File: src/rtl/reg_bank_ctrl_pkg.sv
// Shared types for the register-bank controller: command opcodes and FSM states.
package reg_bank_ctrl_pkg;

    typedef enum logic [1:0] {
        OP_ADD   = 2'd0,
        OP_SUB   = 2'd1,
        OP_AND   = 2'd2,
        OP_LOADI = 2'd3
    } op_e;

    typedef enum logic [1:0] {
        ST_IDLE  = 2'd0,
        ST_READ  = 2'd1,
        ST_EXEC  = 2'd2,
        ST_WRITE = 2'd3
    } state_e;

endpackage

File: src/rtl/reg_bank_ctrl_if.sv
// Command and bank-port bundle between a requester/bank (master) and the controller (slave).
interface reg_bank_ctrl_if #(
    parameter int W = 7,
    parameter int N = 2
);
    import reg_bank_ctrl_pkg::*;

    localparam int AW = 2**N;

    logic          cmd_valid;
    logic          cmd_ready;
    op_e           cmd_op;
    logic [AW-1:0] cmd_rd;
    logic [AW-1:0] cmd_rs1;
    logic [AW-1:0] cmd_rs2;
    logic [W-1:0]  cmd_imm;

    logic          bank_we;
    logic [AW-1:0] bank_addr_rd;
    logic [AW-1:0] bank_addr_rs1;
    logic [AW-1:0] bank_addr_rs2;
    logic [W-1:0]  bank_data_in;
    logic [W-1:0]  bank_rs1;
    logic [W-1:0]  bank_rs2;

    logic          done;
    logic          err;
    logic [W-1:0]  result;

    modport slave (
        input  cmd_valid, cmd_op, cmd_rd, cmd_rs1, cmd_rs2, cmd_imm,
        input  bank_rs1, bank_rs2,
        output cmd_ready, bank_we, bank_addr_rd, bank_addr_rs1, bank_addr_rs2,
        output bank_data_in, done, err, result
    );

    modport master (
        output cmd_valid, cmd_op, cmd_rd, cmd_rs1, cmd_rs2, cmd_imm,
        output bank_rs1, bank_rs2,
        input  cmd_ready, bank_we, bank_addr_rd, bank_addr_rs1, bank_addr_rs2,
        input  bank_data_in, done, err, result
    );

endinterface

File: src/rtl/reg_bank_ctrl_alu.sv
// Combinational ALU for reg_bank_ctrl. Define REG_BANK_CTRL_SAT_EN to make
// ADD clamp at all-ones and SUB clamp at zero instead of wrapping.
module reg_alu
    import reg_bank_ctrl_pkg::*;
#(
    parameter int W = 7
) (
    input  op_e          op,
    input  logic [W-1:0] a,
    input  logic [W-1:0] b,
    input  logic [W-1:0] imm,
    output logic [W-1:0] y
);

    logic [W:0] sum;
    logic [W:0] diff;

    // The extra top bit is the carry for ADD and the borrow for SUB.
    assign sum  = {1'b0, a} + {1'b0, b};
    assign diff = {1'b0, a} - {1'b0, b};

    always_comb begin
        y = '0;
        case (op)
`ifdef REG_BANK_CTRL_SAT_EN
            OP_ADD:   y = sum[W]  ? '1 : sum[W-1:0];
            OP_SUB:   y = diff[W] ? '0 : diff[W-1:0];
`else
            OP_ADD:   y = sum[W-1:0];
            OP_SUB:   y = diff[W-1:0];
`endif
            OP_AND:   y = a & b;
            OP_LOADI: y = imm;
            default:  y = '0;
        endcase
    end

endmodule

File: src/rtl/reg_bank_ctrl.sv
// Four-state controller: accept a command, read two bank registers, compute,
// then write the result back. One command per four cycles.
module reg_bank_ctrl
    import reg_bank_ctrl_pkg::*;
#(
    parameter int W = 7,
    parameter int N = 2
) (
    input  logic           clk,
    input  logic           reset,
    reg_bank_ctrl_if.slave bus
);

    localparam int            AW   = 2**N;
    localparam logic [AW-1:0] NREG = AW'(2**N);

    state_e        state_q, state_d;
    logic          ready_q, ready_d;
    logic          we_q, we_d;
    logic          done_q, done_d;
    logic          err_q, err_d;
    op_e           op_q, op_d;
    logic [AW-1:0] rd_q, rd_d;
    logic [W-1:0]  imm_q, imm_d;
    logic          inv_q, inv_d;
    logic [W-1:0]  opa_q, opa_d;
    logic [W-1:0]  opb_q, opb_d;
    logic [W-1:0]  result_q, result_d;
    logic [AW-1:0] addr_rd_q, addr_rd_d;
    logic [AW-1:0] addr_rs1_q, addr_rs1_d;
    logic [AW-1:0] addr_rs2_q, addr_rs2_d;
    logic [W-1:0]  data_q, data_d;

    logic [W-1:0]  alu_y;
    logic          cmd_inv;

    // LOADI has no sources, so only its destination is range-checked.
    assign cmd_inv = (bus.cmd_rd >= NREG) ||
                     ((bus.cmd_op != OP_LOADI) &&
                      ((bus.cmd_rs1 >= NREG) || (bus.cmd_rs2 >= NREG)));

    reg_alu #(.W(W)) u_alu (
        .op  (op_q),
        .a   (opa_q),
        .b   (opb_q),
        .imm (imm_q),
        .y   (alu_y)
    );

    always_comb begin
        state_d    = state_q;
        ready_d    = ready_q;
        we_d       = 1'b0;
        done_d     = 1'b0;
        err_d      = 1'b0;
        op_d       = op_q;
        rd_d       = rd_q;
        imm_d      = imm_q;
        inv_d      = inv_q;
        opa_d      = opa_q;
        opb_d      = opb_q;
        result_d   = result_q;
        addr_rd_d  = addr_rd_q;
        addr_rs1_d = addr_rs1_q;
        addr_rs2_d = addr_rs2_q;
        data_d     = data_q;
        case (state_q)
            ST_IDLE: begin
                ready_d = 1'b1;
                if (ready_q && bus.cmd_valid) begin
                    state_d    = ST_READ;
                    ready_d    = 1'b0;
                    op_d       = bus.cmd_op;
                    rd_d       = bus.cmd_rd;
                    imm_d      = bus.cmd_imm;
                    inv_d      = cmd_inv;
                    addr_rs1_d = bus.cmd_rs1;
                    addr_rs2_d = bus.cmd_rs2;
                end
            end
            ST_READ: begin
                opa_d   = bus.bank_rs1;
                opb_d   = bus.bank_rs2;
                state_d = ST_EXEC;
            end
            ST_EXEC: begin
                result_d  = inv_q ? '0 : alu_y;
                data_d    = inv_q ? '0 : alu_y;
                addr_rd_d = rd_q;
                we_d      = ~inv_q;
                done_d    = 1'b1;
                err_d     = inv_q;
                state_d   = ST_WRITE;
            end
            ST_WRITE: begin
                state_d = ST_IDLE;
                ready_d = 1'b1;
            end
            default: state_d = ST_IDLE;
        endcase
    end

    always_ff @(posedge clk or negedge reset) begin
        if (!reset) begin
            state_q    <= ST_IDLE;
            ready_q    <= 1'b0;
            we_q       <= 1'b0;
            done_q     <= 1'b0;
            err_q      <= 1'b0;
            op_q       <= OP_ADD;
            rd_q       <= '0;
            imm_q      <= '0;
            inv_q      <= 1'b0;
            opa_q      <= '0;
            opb_q      <= '0;
            result_q   <= '0;
            addr_rd_q  <= '0;
            addr_rs1_q <= '0;
            addr_rs2_q <= '0;
            data_q     <= '0;
        end else begin
            state_q    <= state_d;
            ready_q    <= ready_d;
            we_q       <= we_d;
            done_q     <= done_d;
            err_q      <= err_d;
            op_q       <= op_d;
            rd_q       <= rd_d;
            imm_q      <= imm_d;
            inv_q      <= inv_d;
            opa_q      <= opa_d;
            opb_q      <= opb_d;
            result_q   <= result_d;
            addr_rd_q  <= addr_rd_d;
            addr_rs1_q <= addr_rs1_d;
            addr_rs2_q <= addr_rs2_d;
            data_q     <= data_d;
        end
    end

    assign bus.cmd_ready     = ready_q;
    assign bus.bank_we       = we_q;
    assign bus.done          = done_q;
    assign bus.err           = err_q;
    assign bus.result        = result_q;
    assign bus.bank_addr_rd  = addr_rd_q;
    assign bus.bank_addr_rs1 = addr_rs1_q;
    assign bus.bank_addr_rs2 = addr_rs2_q;
    assign bus.bank_data_in  = data_q;

endmodule
File: src/flat_wrapper.sv
// flat-port wrapper written by rule: the top's interface ports become plain ports
module reg_bank_ctrl_flat import reg_bank_ctrl_pkg::*;
#(
    parameter int W = 7,
    parameter int N = 2
)
  (clk, reset, bus_cmd_valid, bus_cmd_op, bus_cmd_rd, bus_cmd_rs1, bus_cmd_rs2, bus_cmd_imm, bus_bank_rs1, bus_bank_rs2, bus_cmd_ready, bus_bank_we, bus_bank_addr_rd, bus_bank_addr_rs1, bus_bank_addr_rs2, bus_bank_data_in, bus_done, bus_err, bus_result);
  reg_bank_ctrl_if #(.W(W), .N(N)) bus_i ();
  input  logic clk;
  input  logic reset;
  input wire logic [$bits(bus_i.cmd_valid)-1:0] bus_cmd_valid;
  input wire logic [$bits(bus_i.cmd_op)-1:0] bus_cmd_op;
  input wire logic [$bits(bus_i.cmd_rd)-1:0] bus_cmd_rd;
  input wire logic [$bits(bus_i.cmd_rs1)-1:0] bus_cmd_rs1;
  input wire logic [$bits(bus_i.cmd_rs2)-1:0] bus_cmd_rs2;
  input wire logic [$bits(bus_i.cmd_imm)-1:0] bus_cmd_imm;
  input wire logic [$bits(bus_i.bank_rs1)-1:0] bus_bank_rs1;
  input wire logic [$bits(bus_i.bank_rs2)-1:0] bus_bank_rs2;
  output wire logic [$bits(bus_i.cmd_ready)-1:0] bus_cmd_ready;
  output wire logic [$bits(bus_i.bank_we)-1:0] bus_bank_we;
  output wire logic [$bits(bus_i.bank_addr_rd)-1:0] bus_bank_addr_rd;
  output wire logic [$bits(bus_i.bank_addr_rs1)-1:0] bus_bank_addr_rs1;
  output wire logic [$bits(bus_i.bank_addr_rs2)-1:0] bus_bank_addr_rs2;
  output wire logic [$bits(bus_i.bank_data_in)-1:0] bus_bank_data_in;
  output wire logic [$bits(bus_i.done)-1:0] bus_done;
  output wire logic [$bits(bus_i.err)-1:0] bus_err;
  output wire logic [$bits(bus_i.result)-1:0] bus_result;
  assign bus_i.cmd_valid = bus_cmd_valid;
  assign bus_i.cmd_op = bus_cmd_op;
  assign bus_i.cmd_rd = bus_cmd_rd;
  assign bus_i.cmd_rs1 = bus_cmd_rs1;
  assign bus_i.cmd_rs2 = bus_cmd_rs2;
  assign bus_i.cmd_imm = bus_cmd_imm;
  assign bus_i.bank_rs1 = bus_bank_rs1;
  assign bus_i.bank_rs2 = bus_bank_rs2;
  assign bus_cmd_ready = bus_i.cmd_ready;
  assign bus_bank_we = bus_i.bank_we;
  assign bus_bank_addr_rd = bus_i.bank_addr_rd;
  assign bus_bank_addr_rs1 = bus_i.bank_addr_rs1;
  assign bus_bank_addr_rs2 = bus_i.bank_addr_rs2;
  assign bus_bank_data_in = bus_i.bank_data_in;
  assign bus_done = bus_i.done;
  assign bus_err = bus_i.err;
  assign bus_result = bus_i.result;
  reg_bank_ctrl #(.W(W), .N(N)) u_core (.clk(clk), .reset(reset), .bus(bus_i));
endmodule
File: config.mk
export PLATFORM = asap7
export DESIGN_NAME = reg_bank_ctrl_flat
export DESIGN_NICKNAME = d
export VERILOG_FILES = /design/src/rtl/reg_bank_ctrl_pkg.sv /design/src/rtl/reg_bank_ctrl_if.sv /design/src/rtl/reg_bank_ctrl_alu.sv /design/src/rtl/reg_bank_ctrl.sv /design/src/flat_wrapper.sv
export SDC_FILE = /design/constraint.sdc
export NUM_CORES = 1
export LEC_CHECK = 0
export BUFFER_PORTS_ARGS = -buffer_cell BUFx4_ASAP7_75t_R
export CORE_UTILIZATION = 50
export CORNER = TC
export DETAILED_ROUTE_END_ITERATION = 8
export MAX_ROUTING_LAYER = M5
export PLACE_DENSITY = 0.77
export SLEW_MARGIN = 10
export SYNTH_ARGS = -nofsm -noshare
export SYNTH_HDL_FRONTEND = slang
export SYNTH_SLANG_ARGS = --single-unit
File: constraint.sdc
# times in ps, capacitances in fF
create_clock -name clk -period 780 [get_ports clk]
set_input_delay 39 -clock clk [delete_from_list [all_inputs] [get_ports clk]]
set_output_delay 39 -clock clk [all_outputs]
set_load 10 [all_outputs]
Word-level counts from Yosys, hierarchy flattened
Index checks and enable logic that the tools add are counted.

Flip-flop bits (word level): 53. Output and inout bits: 30. Input port bits: 38. Word-level logic and storage cells: 47.

Reductions and logical operators: 8. Order comparisons: 3. Mux-type cells: 9. Bitwise logic cells: 2. Equal/unequal tests: 8. Add/sub/neg operators: 2.

Operator list (count): 7-bit case mux with 4 select lines (1); 4-bit by 3-bit greater-or-equal comparator with 1-bit output (second input constant) (3); 2-bit == test (second input constant) (4); 2-bit case mux with 4 select lines (1); 7-bit adder (1); 7-bit bitwise AND (1); 7-bit 2-to-1 mux (1); 7-bit subtractor (1); 2-bit by 1-bit == test with 1-bit output (second input constant) (2); 2-bit zero test (2); 1-bit 2-to-1 mux (4); 1-bit logical AND (2); 1-bit logical OR (2); 2-bit 2-to-1 mux (1); 2-bit by 1-bit inequality test with 1-bit output (second input constant) (1); 2-bit inequality test (second input constant) (1); 1-bit case mux with 2 select lines (1); 2-bit AND reduction (1); 2-bit nonzero test (1); 1-bit NOT (1).

Logic depth before layout (Yosys ltp)
Gate-level depths: netlist of the first run.

Depth in word-level cells: 4. Gate-level depth with buffers: 11. Gate-level depth less buffers: 10.

Modules after synthesis
Synthesis of the first run repeated with hierarchy kept, for this count alone.

Cell total of the unflattened synthesis: 324. Area total of the unflattened synthesis: 44.527 um2.

By module, submodules not included: reg_bank_ctrl (seq. area each 20.091 um2, cells an instance 243, area each 35.517 um2, times used 1); reg_alu (seq. area each 0.000 um2, cells an instance 81, area each 9.010 um2, times used 1).

Worst setup path before layout of the first run
No wires, ideal clock.

Path type: register to register. From: reg u_core.op_q[0]. To: reg u_core.result_q[5] (netlist: u_core.bus.result[5]). Path slack: 365.6 ps. Period minus slack after synthesis: 414.4 ps. Data arrival time: 387.5 ps. Path buffers: 1. Stages on the path, launching flop included: 12. Library setup time: 26.9 ps. Required time: 753.1 ps. Path through: DFFASRHQNx1 INVx3 BUFx2 AO21x1 XOR2x2 FAx1 FAx1 MAJx2 MAJx2 XNOR2x1 AO221x1 OAI21x1.

Word-level cells in the longest chain between the ends: 3. Elaborated cells between the ends (all ways): 6. Classes of those cells: 3 x eq/ne; 2 x mux; 1 x reduce/logical.

Ends and longest elaborated chain: start: declaration (line reg_bank_ctrl.sv:22) `op_e op_q, op_d;`; start signal: assignment (line reg_bank_ctrl.sv:127) `op_q <= op_d;`; 2-bit == test, or another cell as far along (line reg_bank_ctrl_alu.sv:24) `case (op)`; 7-bit case mux with 4 select lines * (line reg_bank_ctrl_alu.sv:24); 7-bit 2-to-1 mux * (line reg_bank_ctrl.sv:87) `result_d = inv_q ? '0 : alu_y;`; end signal: assignment (line reg_bank_ctrl.sv:133) `result_q <= result_d;`; end: declaration (line reg_bank_ctrl.sv:28) `logic [W-1:0] result_q, result_d;`.

Every way passes the cells marked *; elsewhere a longest branch is shown, timed or not. A chain may end at the register's enable or synchronous reset.

Worst setup path in the final report of the first run
From: reg u_core.op_q[1]. To: reg u_core.result_q[5] (netlist: u_core.bus.result[5]).

Same word-level chain as after synthesis.

==> run summary, run 1 <==
Setup crit start kind: register
CP Capture Type: register
gr ovfl total: 0
GRT Util Overall: 9.60%
Starting Density: 51.8%
CP Class: register to register
worst hold margin: 1.84 ps
status: completed
Clock Path Buffers: 2
Iter 0 DRT Violations: 73
Setup TNS: 0 ps
Final Hold Fails: 0
Area growth syn-to-layout: 31.0%
Peak VDD IR: 3.08 mV
RePlAce Congestion: 0.554
worst skew pair latency: 59 ps
max cap viols: 0
number of core rows: 32
max_slew headroom: 25.5%
achievable frequency: 2370 MHz
most frequent cells after synthesis: 53 x DFFASRHQNx1, 40 x AO21x1, 35 x INVx1
number of setup violations in the final report: 0
DR vias: 2674
Setup Fix Bufs, Post-CTS: 0
crit path from: u_core.op_q[1]$_DFFE_PN0P_
pre-CTS setup slack: 368 ps
Pleak: 35.5 nW
placed instance count: 431
CP delay by family, top: adder cells
reg2reg start: u_core.op_q[1]$_DFFE_PN0P_
P_int: 312 uW
Post-CTS Resized: 0
largest net degree at the start of global routing: 54
power share of the sequential group: 29.3%
clock-pin slew of the registers on the worst-case setup and hold paths: 51 ps
CTS tree: done
NetSw: 259 uW
CORE AREA: 76.0 sq um
first-pass GRT wire length: 1.16 mm
syn avg cell area: 0.148 sq um
# diodes: 0
critical path arrival: 461 ps
Tcrit/Tclk final: 54.1%
top cell type's share of synthesized area: 51.0%
die area: 118 sq um
share of layout cells above drive strength 1: 37.3%
vias in the first global route: 2589
asr flop ratio synth: 100%
DIE HEIGHT: 10.9 um
M4 wire len: 40 um
DRT Pass-1 Iters: 3
crit path time final: 422 ps
FF/Latch Area: 20.1 sq um
Synth Register Bits: 53
area leader, netlist: DFFASRHQNx1
Max H-tree Level: 2
DPL Wire Length: 532 um
Slew Limit Fails: 0
I/O pin count: 68
Switching Share: 45.4%
Logic pwr share: 63.6%
Netlist cell types: 29
CTS root buf: BUFx2
ranking of synthesized cells by area: DFFASRHQNx1 51%, AO21x1 8.9%, NOR2x1 6.2%
IO Port Bufs: 67
Required @ worst endpoint: 819 ps
Worst-Margin Slew: 238 ps
DR WL/cell: 1.50 um
total routed wirelength: 697 um
fin cells: 464
Ys Warns: 1
Clock power frac: 7.1%
Seq/Total Area, Yosys: 51.0%
Die Wd: 10.9 um
vias per cell: 5.76
RSZ-0062 raised after global routing: no
critical path peak fanout: 17
CTS sink cnt: 53
Routed M2 length: 270 um
Crit path largest cell delay: 115 ps
FILL cells: 427
# nets final: 439
final worst setup slack: 358 ps
Pwr Density: 11100 mW/mm^2
TritonCTS Buffers: 5
count leader, synth: DFFASRHQNx1
crit path cell chain: AO21x1 -> XOR2x2 -> FAx1 -> FAx1 -> MAJx2 -> MAJx2 -> XNOR2x1 -> AO221x1 -> OAI21x1
hold crit path type: input port to asynchronous set/reset pin
cts hold-fix bufs: 25
Final ANT Viol Nets: 0
DR DRC count: 0
CP max stage cell: DFFASRHQNx1
CP Buf/Inv Count: 0
area of the multi-input gates: 16.2 sq um
Worst Skew: 6.43 ps
Synth Flop Type: DFFASRHQNx1
synthesized area: 39.4 sq um
Post-Syn Instances: 267
M3 wire len: 341 um
state kept, by name, summed over array words and instances (netlist names), 2 cells and up:
signal                    flops
u_core.opa_q                  7
u_core.state_q                2
u_core.rd_q                   4
u_core.imm_q                  7
u_core.bus.bank_addr_rd       4
u_core.bus.result             7
u_core.op_q                   2
u_core.bus.bank_addr_rs1      4
u_core.opb_q                  7
u_core.bus.bank_addr_rs2      4
power groups by stage:
| stage | registers [mW] | logic, mW | clock network [mW] |
|---|---|---|---|
| floorplan | 0.161 | 0.319 | 0 |
| detailed placement | 0.171 | 0.362 | 0 |
| CTS | 0.167 | 0.365 | 0.0411 |
| global route | 0.171 | 0.377 | 0.0431 |
| global placement | 0.170 | 0.359 | 0 |
| finish | 0.167 | 0.363 | 0.0403 |
stage by stage:
step / utilization [%] / power, mW / cell area [sq um]
finish: 67.9 / 0.571 / 51.6
global route: 67.9 / 0.591 / 51.6
CTS: 67.9 / 0.574 / 51.6
detailed placement: 64.5 / 0.533 / 49.0
global placement: 64.5 / 0.529 / 49.0
floorplan: - / 0.480 / 41.7
routing by layer:
metal | vias to the layer above | GRT usage [%] | share of wire [%]
M3 | 132 | 14.3 | 49
M7 | - | - | 0
M2 | 1431 | 16.9 | 39
M6 | 0 | - | 0
M4 | 45 | 1.77 | 5.7
M5 | 0 | 3.37 | 6.3
M1 | 1066 | - | -
worst paths after layout:
check	cells after the start	slack, ps	endpoint
setup / recovery	9	358	u_core.bus.result[5]$_DFFE_PN0P_
hold / removal	2	2	u_core.bus.bank_addr_rs1[1]$_DFFE_PN0P_
setup reg to reg	9	358	u_core.bus.result[5]$_DFFE_PN0P_
hold reg to reg	1	54	u_core.bus.result[4]$_DFFE_PN0P_
max in group asynchronous	2	728	u_core.opb_q[4]$_DFFE_PN0P_
min in group clk	3	12	u_core.bus.bank_addr_rs1[1]$_DFFE_PN0P_
cell type report:
| type | count | share of cell area (%) |
|---|---|---|
| inverters | 36 | 3.11 |
| well taps | 64 | 3.62 |
| tie cells | 53 | 4.49 |
| repair buffers | 93 | 16.9 |
| flip-flops and latches | 53 | 38.9 |
| multi-input cells | 157 | 31.4 |
| clock inverters | 2 | 0.395 |
| clock buffers | 6 | 1.10 |
cells by family after synthesis:
group / after synthesis / share of synthesized area [%]
other: 1 / 0.111
buffers and inverters: 56 / 7.77
flip-flops: 53 / 51.0
XOR/XNOR: 13 / 5.36
adder cells (fa/ha/maj): 6 / 2.37
AO/OA/AOI/OAI: 72 / 18.6
AND/OR/NAND/NOR: 66 / 14.8
layout by cell type, fill, tap and decap left out:
master,instances
BUFx4,67
DFFASRHQNx1,53
TIEHIx1,53
AO21x1,40
INVx1,35
BUFx2,30
NOR2x1,28
AND2x2,12
OA21x2,10
NAND2x1,8
OR3x1,8
XNOR2x2,7
OA211x2,5
XOR2x2,4
AND3x1,4
MAJx2,4
OAI22x1,4
OR2x2,3
AO32x1,3
OAI21x1,3
XNOR2x1,2
AO22x1,2
AOI21x1,2
OR4x1,2
FAx1,2
INVx3,1
AO22x2,1
AND4x1,1
AO221x1,1
AO222x2,1
INVx4,1
INVx6,1
BUFx10,1
BUFx3,1
Note: power is estimated with default switching activity, not from simulation.
==> run 2: changes to the inputs <==
clock period = 430 ps   (was 780 ps; I/O delays follow)
==> run 2 against run 1 <==
- flip-flop and latch count is the same
- die area is the same
- register-to-register slack lost 320 ps
- critical path depth grew 1
- critical path type unchanged
==> run summary, run 2 (same netlist as run 1, synthesis figures left out) <==
Clock Path Buffers: 2 (unchanged)
first-pass GRT wire length: 1.28 mm (was 1.16 mm)
CTS root buf: BUFx2 (unchanged)
hold crit path type: input port to register (was input port to asynchronous set/reset pin)
FF-to-FF path depth: 10 (was 9)
reg2reg start: u_core.op_q[0]$_DFFE_PN0P_ (was u_core.op_q[1]$_DFFE_PN0P_)
DPL Wire Length: 544 um (was 532 um)
gr ovfl total: 0 (unchanged)
DRT Pass-1 Iters: 2 (was 3)
CP max stage cell: DFFASRHQNx1 (unchanged)
number of core rows: 32 (unchanged)
hold path depth: 3
area of the multi-input gates: 16.2 sq um (unchanged)
I/O pin count: 68 (unchanged)
FF/Latch Area: 20.1 sq um (unchanged)
RePlAce Congestion: 0.574 (was 0.554)
Iter 0 DRT Violations: 95 (was 73)
status: completed (unchanged)
Pleak: 38.8 nW (was 35.5 nW)
CP Capture Type: register (unchanged)
worst skew pair latency: 58 ps (was 59 ps)
pre-CTS setup slack: 39.1 ps (was 368 ps)
# diodes: 0 (unchanged)
Peak VDD IR: 6.49 mV (was 3.08 mV)
total routed wirelength: 782 um (was 697 um)
Max H-tree Level: 2 (unchanged)
Setup TNS: 0 ps (unchanged)
CTS tree: done (unchanged)
CTS sink cnt: 53 (unchanged)
max_slew headroom: 32.0% (was 25.5%)
DR DRC count: 0 (unchanged)
TritonCTS Buffers: 5 (unchanged)
die area: 118 sq um (unchanged)
clock-pin slew of the registers on the worst-case setup and hold paths: 48 ps (was 51 ps)
number of setup violations in the final report: 0 (unchanged)
CORE AREA: 76.0 sq um (unchanged)
FILL cells: 430 (was 427)
final worst setup slack: 34.4 ps (was 358 ps)
DR vias: 2938 (was 2674)
largest net degree at the start of global routing: 48 (was 54)
Final Hold Fails: 0 (unchanged)
Setup Fix Bufs, Post-CTS: 0 (unchanged)
RSZ-0062 raised after global routing: no (unchanged)
crit path time final: 396 ps (was 422 ps)
most frequent cells in the layout: 68 x BUFx2, 67 x BUFx4, 53 x DFFASRHQNx1, 53 x TIEHIx1, 40 x AO21x1 (was 67 x BUFx4, 53 x DFFASRHQNx1, 53 x TIEHIx1, 40 x AO21x1, 35 x INVx1)
Setup crit start kind: register (unchanged)
Final ANT Viol Nets: 0 (unchanged)
vias per cell: 5.79 (was 5.76)
vias in the first global route: 2838 (was 2589)
Pwr Density: 19200 mW/mm^2 (was 11100 mW/mm^2)
share of layout cells above drive strength 1: 43.3% (was 37.3%)
DIE HEIGHT: 10.9 um (unchanged)
Required @ worst endpoint: 469 ps (was 819 ps)
critical path arrival: 435 ps (was 461 ps)
most common cell after layout, fill and taps aside: BUFx2 (was BUFx4)
achievable frequency: 2530 MHz (was 2370 MHz)
max cap viols: 0 (unchanged)
Crit path largest cell delay: 78 ps (was 115 ps)
hold path start: bus_cmd_valid
Die Wd: 10.9 um (unchanged)
Slew Limit Fails: 0 (unchanged)
Worst Skew: 5.58 ps (was 6.43 ps)
CP Class: register to register (unchanged)
crit path from: u_core.op_q[0]$_DFFE_PN0P_ (was u_core.op_q[1]$_DFFE_PN0P_)
IO Port Bufs: 67 (unchanged)
Starting Density: 51.8% (unchanged)
DR WL/cell: 1.54 um (was 1.50 um)
crit path cell chain: INVx3 -> AO21x1 -> XOR2x2 -> FAx1 -> FAx1 -> MAJx2 -> MAJx2 -> XNOR2x1 -> AO221x1 -> OAI21x1 (was AO21x1 -> XOR2x2 -> FAx1 -> FAx1 -> MAJx2 -> MAJx2 -> XNOR2x1 -> AO221x1 -> OAI21x1)
Worst-Margin Slew: 218 ps (was 238 ps)
critical path peak fanout: 14 (was 17)
Tcrit/Tclk final: 92.0% (was 54.1%)
# nets final: 482 (was 439)
GRT Util Overall: 10.7% (was 9.60%)
Area growth syn-to-layout: 39.3% (was 31.0%)
## run 2: cell types whose count changed in the layout (fill, tap and decap cells not counted)
cell   before  now
BUFx2      30   68
BUFx3       1    6
BUFx8       0    1
INVx4       1    0
INVx5       0    1
INVx6       1    0
## run 2: metrics by stage
stage | instances | utilization (%) | hold WS, ps | instance area [sq um] | power, mW
3_3_place_gp | 436 | 65.0 | 51.1 | 49.5 | 0.966
2_1_floorplan | 319 | - | 0.337 | 41.7 | 0.870
6_report | 507 | 72.2 | 5.37 | 54.9 | 1.06
5_1_grt | 507 | 72.2 | 1.62 | 54.9 | 1.09
4_1_cts | 502 | 71.7 | 0.0176 | 54.5 | 1.06
3_5_place_dp | 436 | 65.0 | 51.3 | 49.5 | 0.974
## run 2: repair_timing
item / CTS / global route
hold endpoints to repair: 83 / 5
resized for setup: 0 / 0
hold buffers: 58 / 5
## run 2: final timing paths
check	slack, ps	to
max in group asynchronous	312	u_core.opb_q[5]$_DFFE_PN0P_
worst max-delay path	34	u_core.bus.result[5]$_DFFE_PN0P_
worst min register to register	54	u_core.bus.result[5]$_DFFE_PN0P_
worst max register to register	34	u_core.bus.result[5]$_DFFE_PN0P_
worst min-delay path	5	u_core.state_q[0]$_DFFE_PN0P_
min in group asynchronous	21	u_core.opa_q[1]$_DFFE_PN0P_
## run 2: critical path: cells and delay by family (launching register included)
kind,cells,cell delay (ps)
AOI/OAI and AO/OA,3,68
DFF,1,78
buffers and inverters,1,27
xor gates and xnor gates,2,50
adders and majority gates,4,152
## run 2: final cells by class
cell class	count	area share [%]
inverters	36	2.92
repair buffers	136	21.8
multi-input cells	157	29.5
clock inverters	1	0.186
flip-flops and latches	53	36.6
tie cells	53	4.22
well taps	64	3.40
clock buffers	7	1.35
## run 2: routing by layer
layer  track usage, %  up-vias  wire, um
M7                  -        -         0
M6                  -        0         0
M5               4.17        0        53
M4               1.54       51        49
M3               16.5      161       395
M2               18.0     1576       282
M1                  -     1150         -
## run 2: where the power goes
| group | internal [mW] | total, mW | switching (mW) | leakage [nW] |
|---|---|---|---|---|
| clock network | 0.0311 | 0.0777 | 0.0466 | 1.01 |
| logic | 0.313 | 0.681 | 0.367 | 28.9 |
| registers | 0.238 | 0.297 | 0.0588 | 8.96 |
| total | 0.582 | 1.06 | 0.473 | 38.8 |
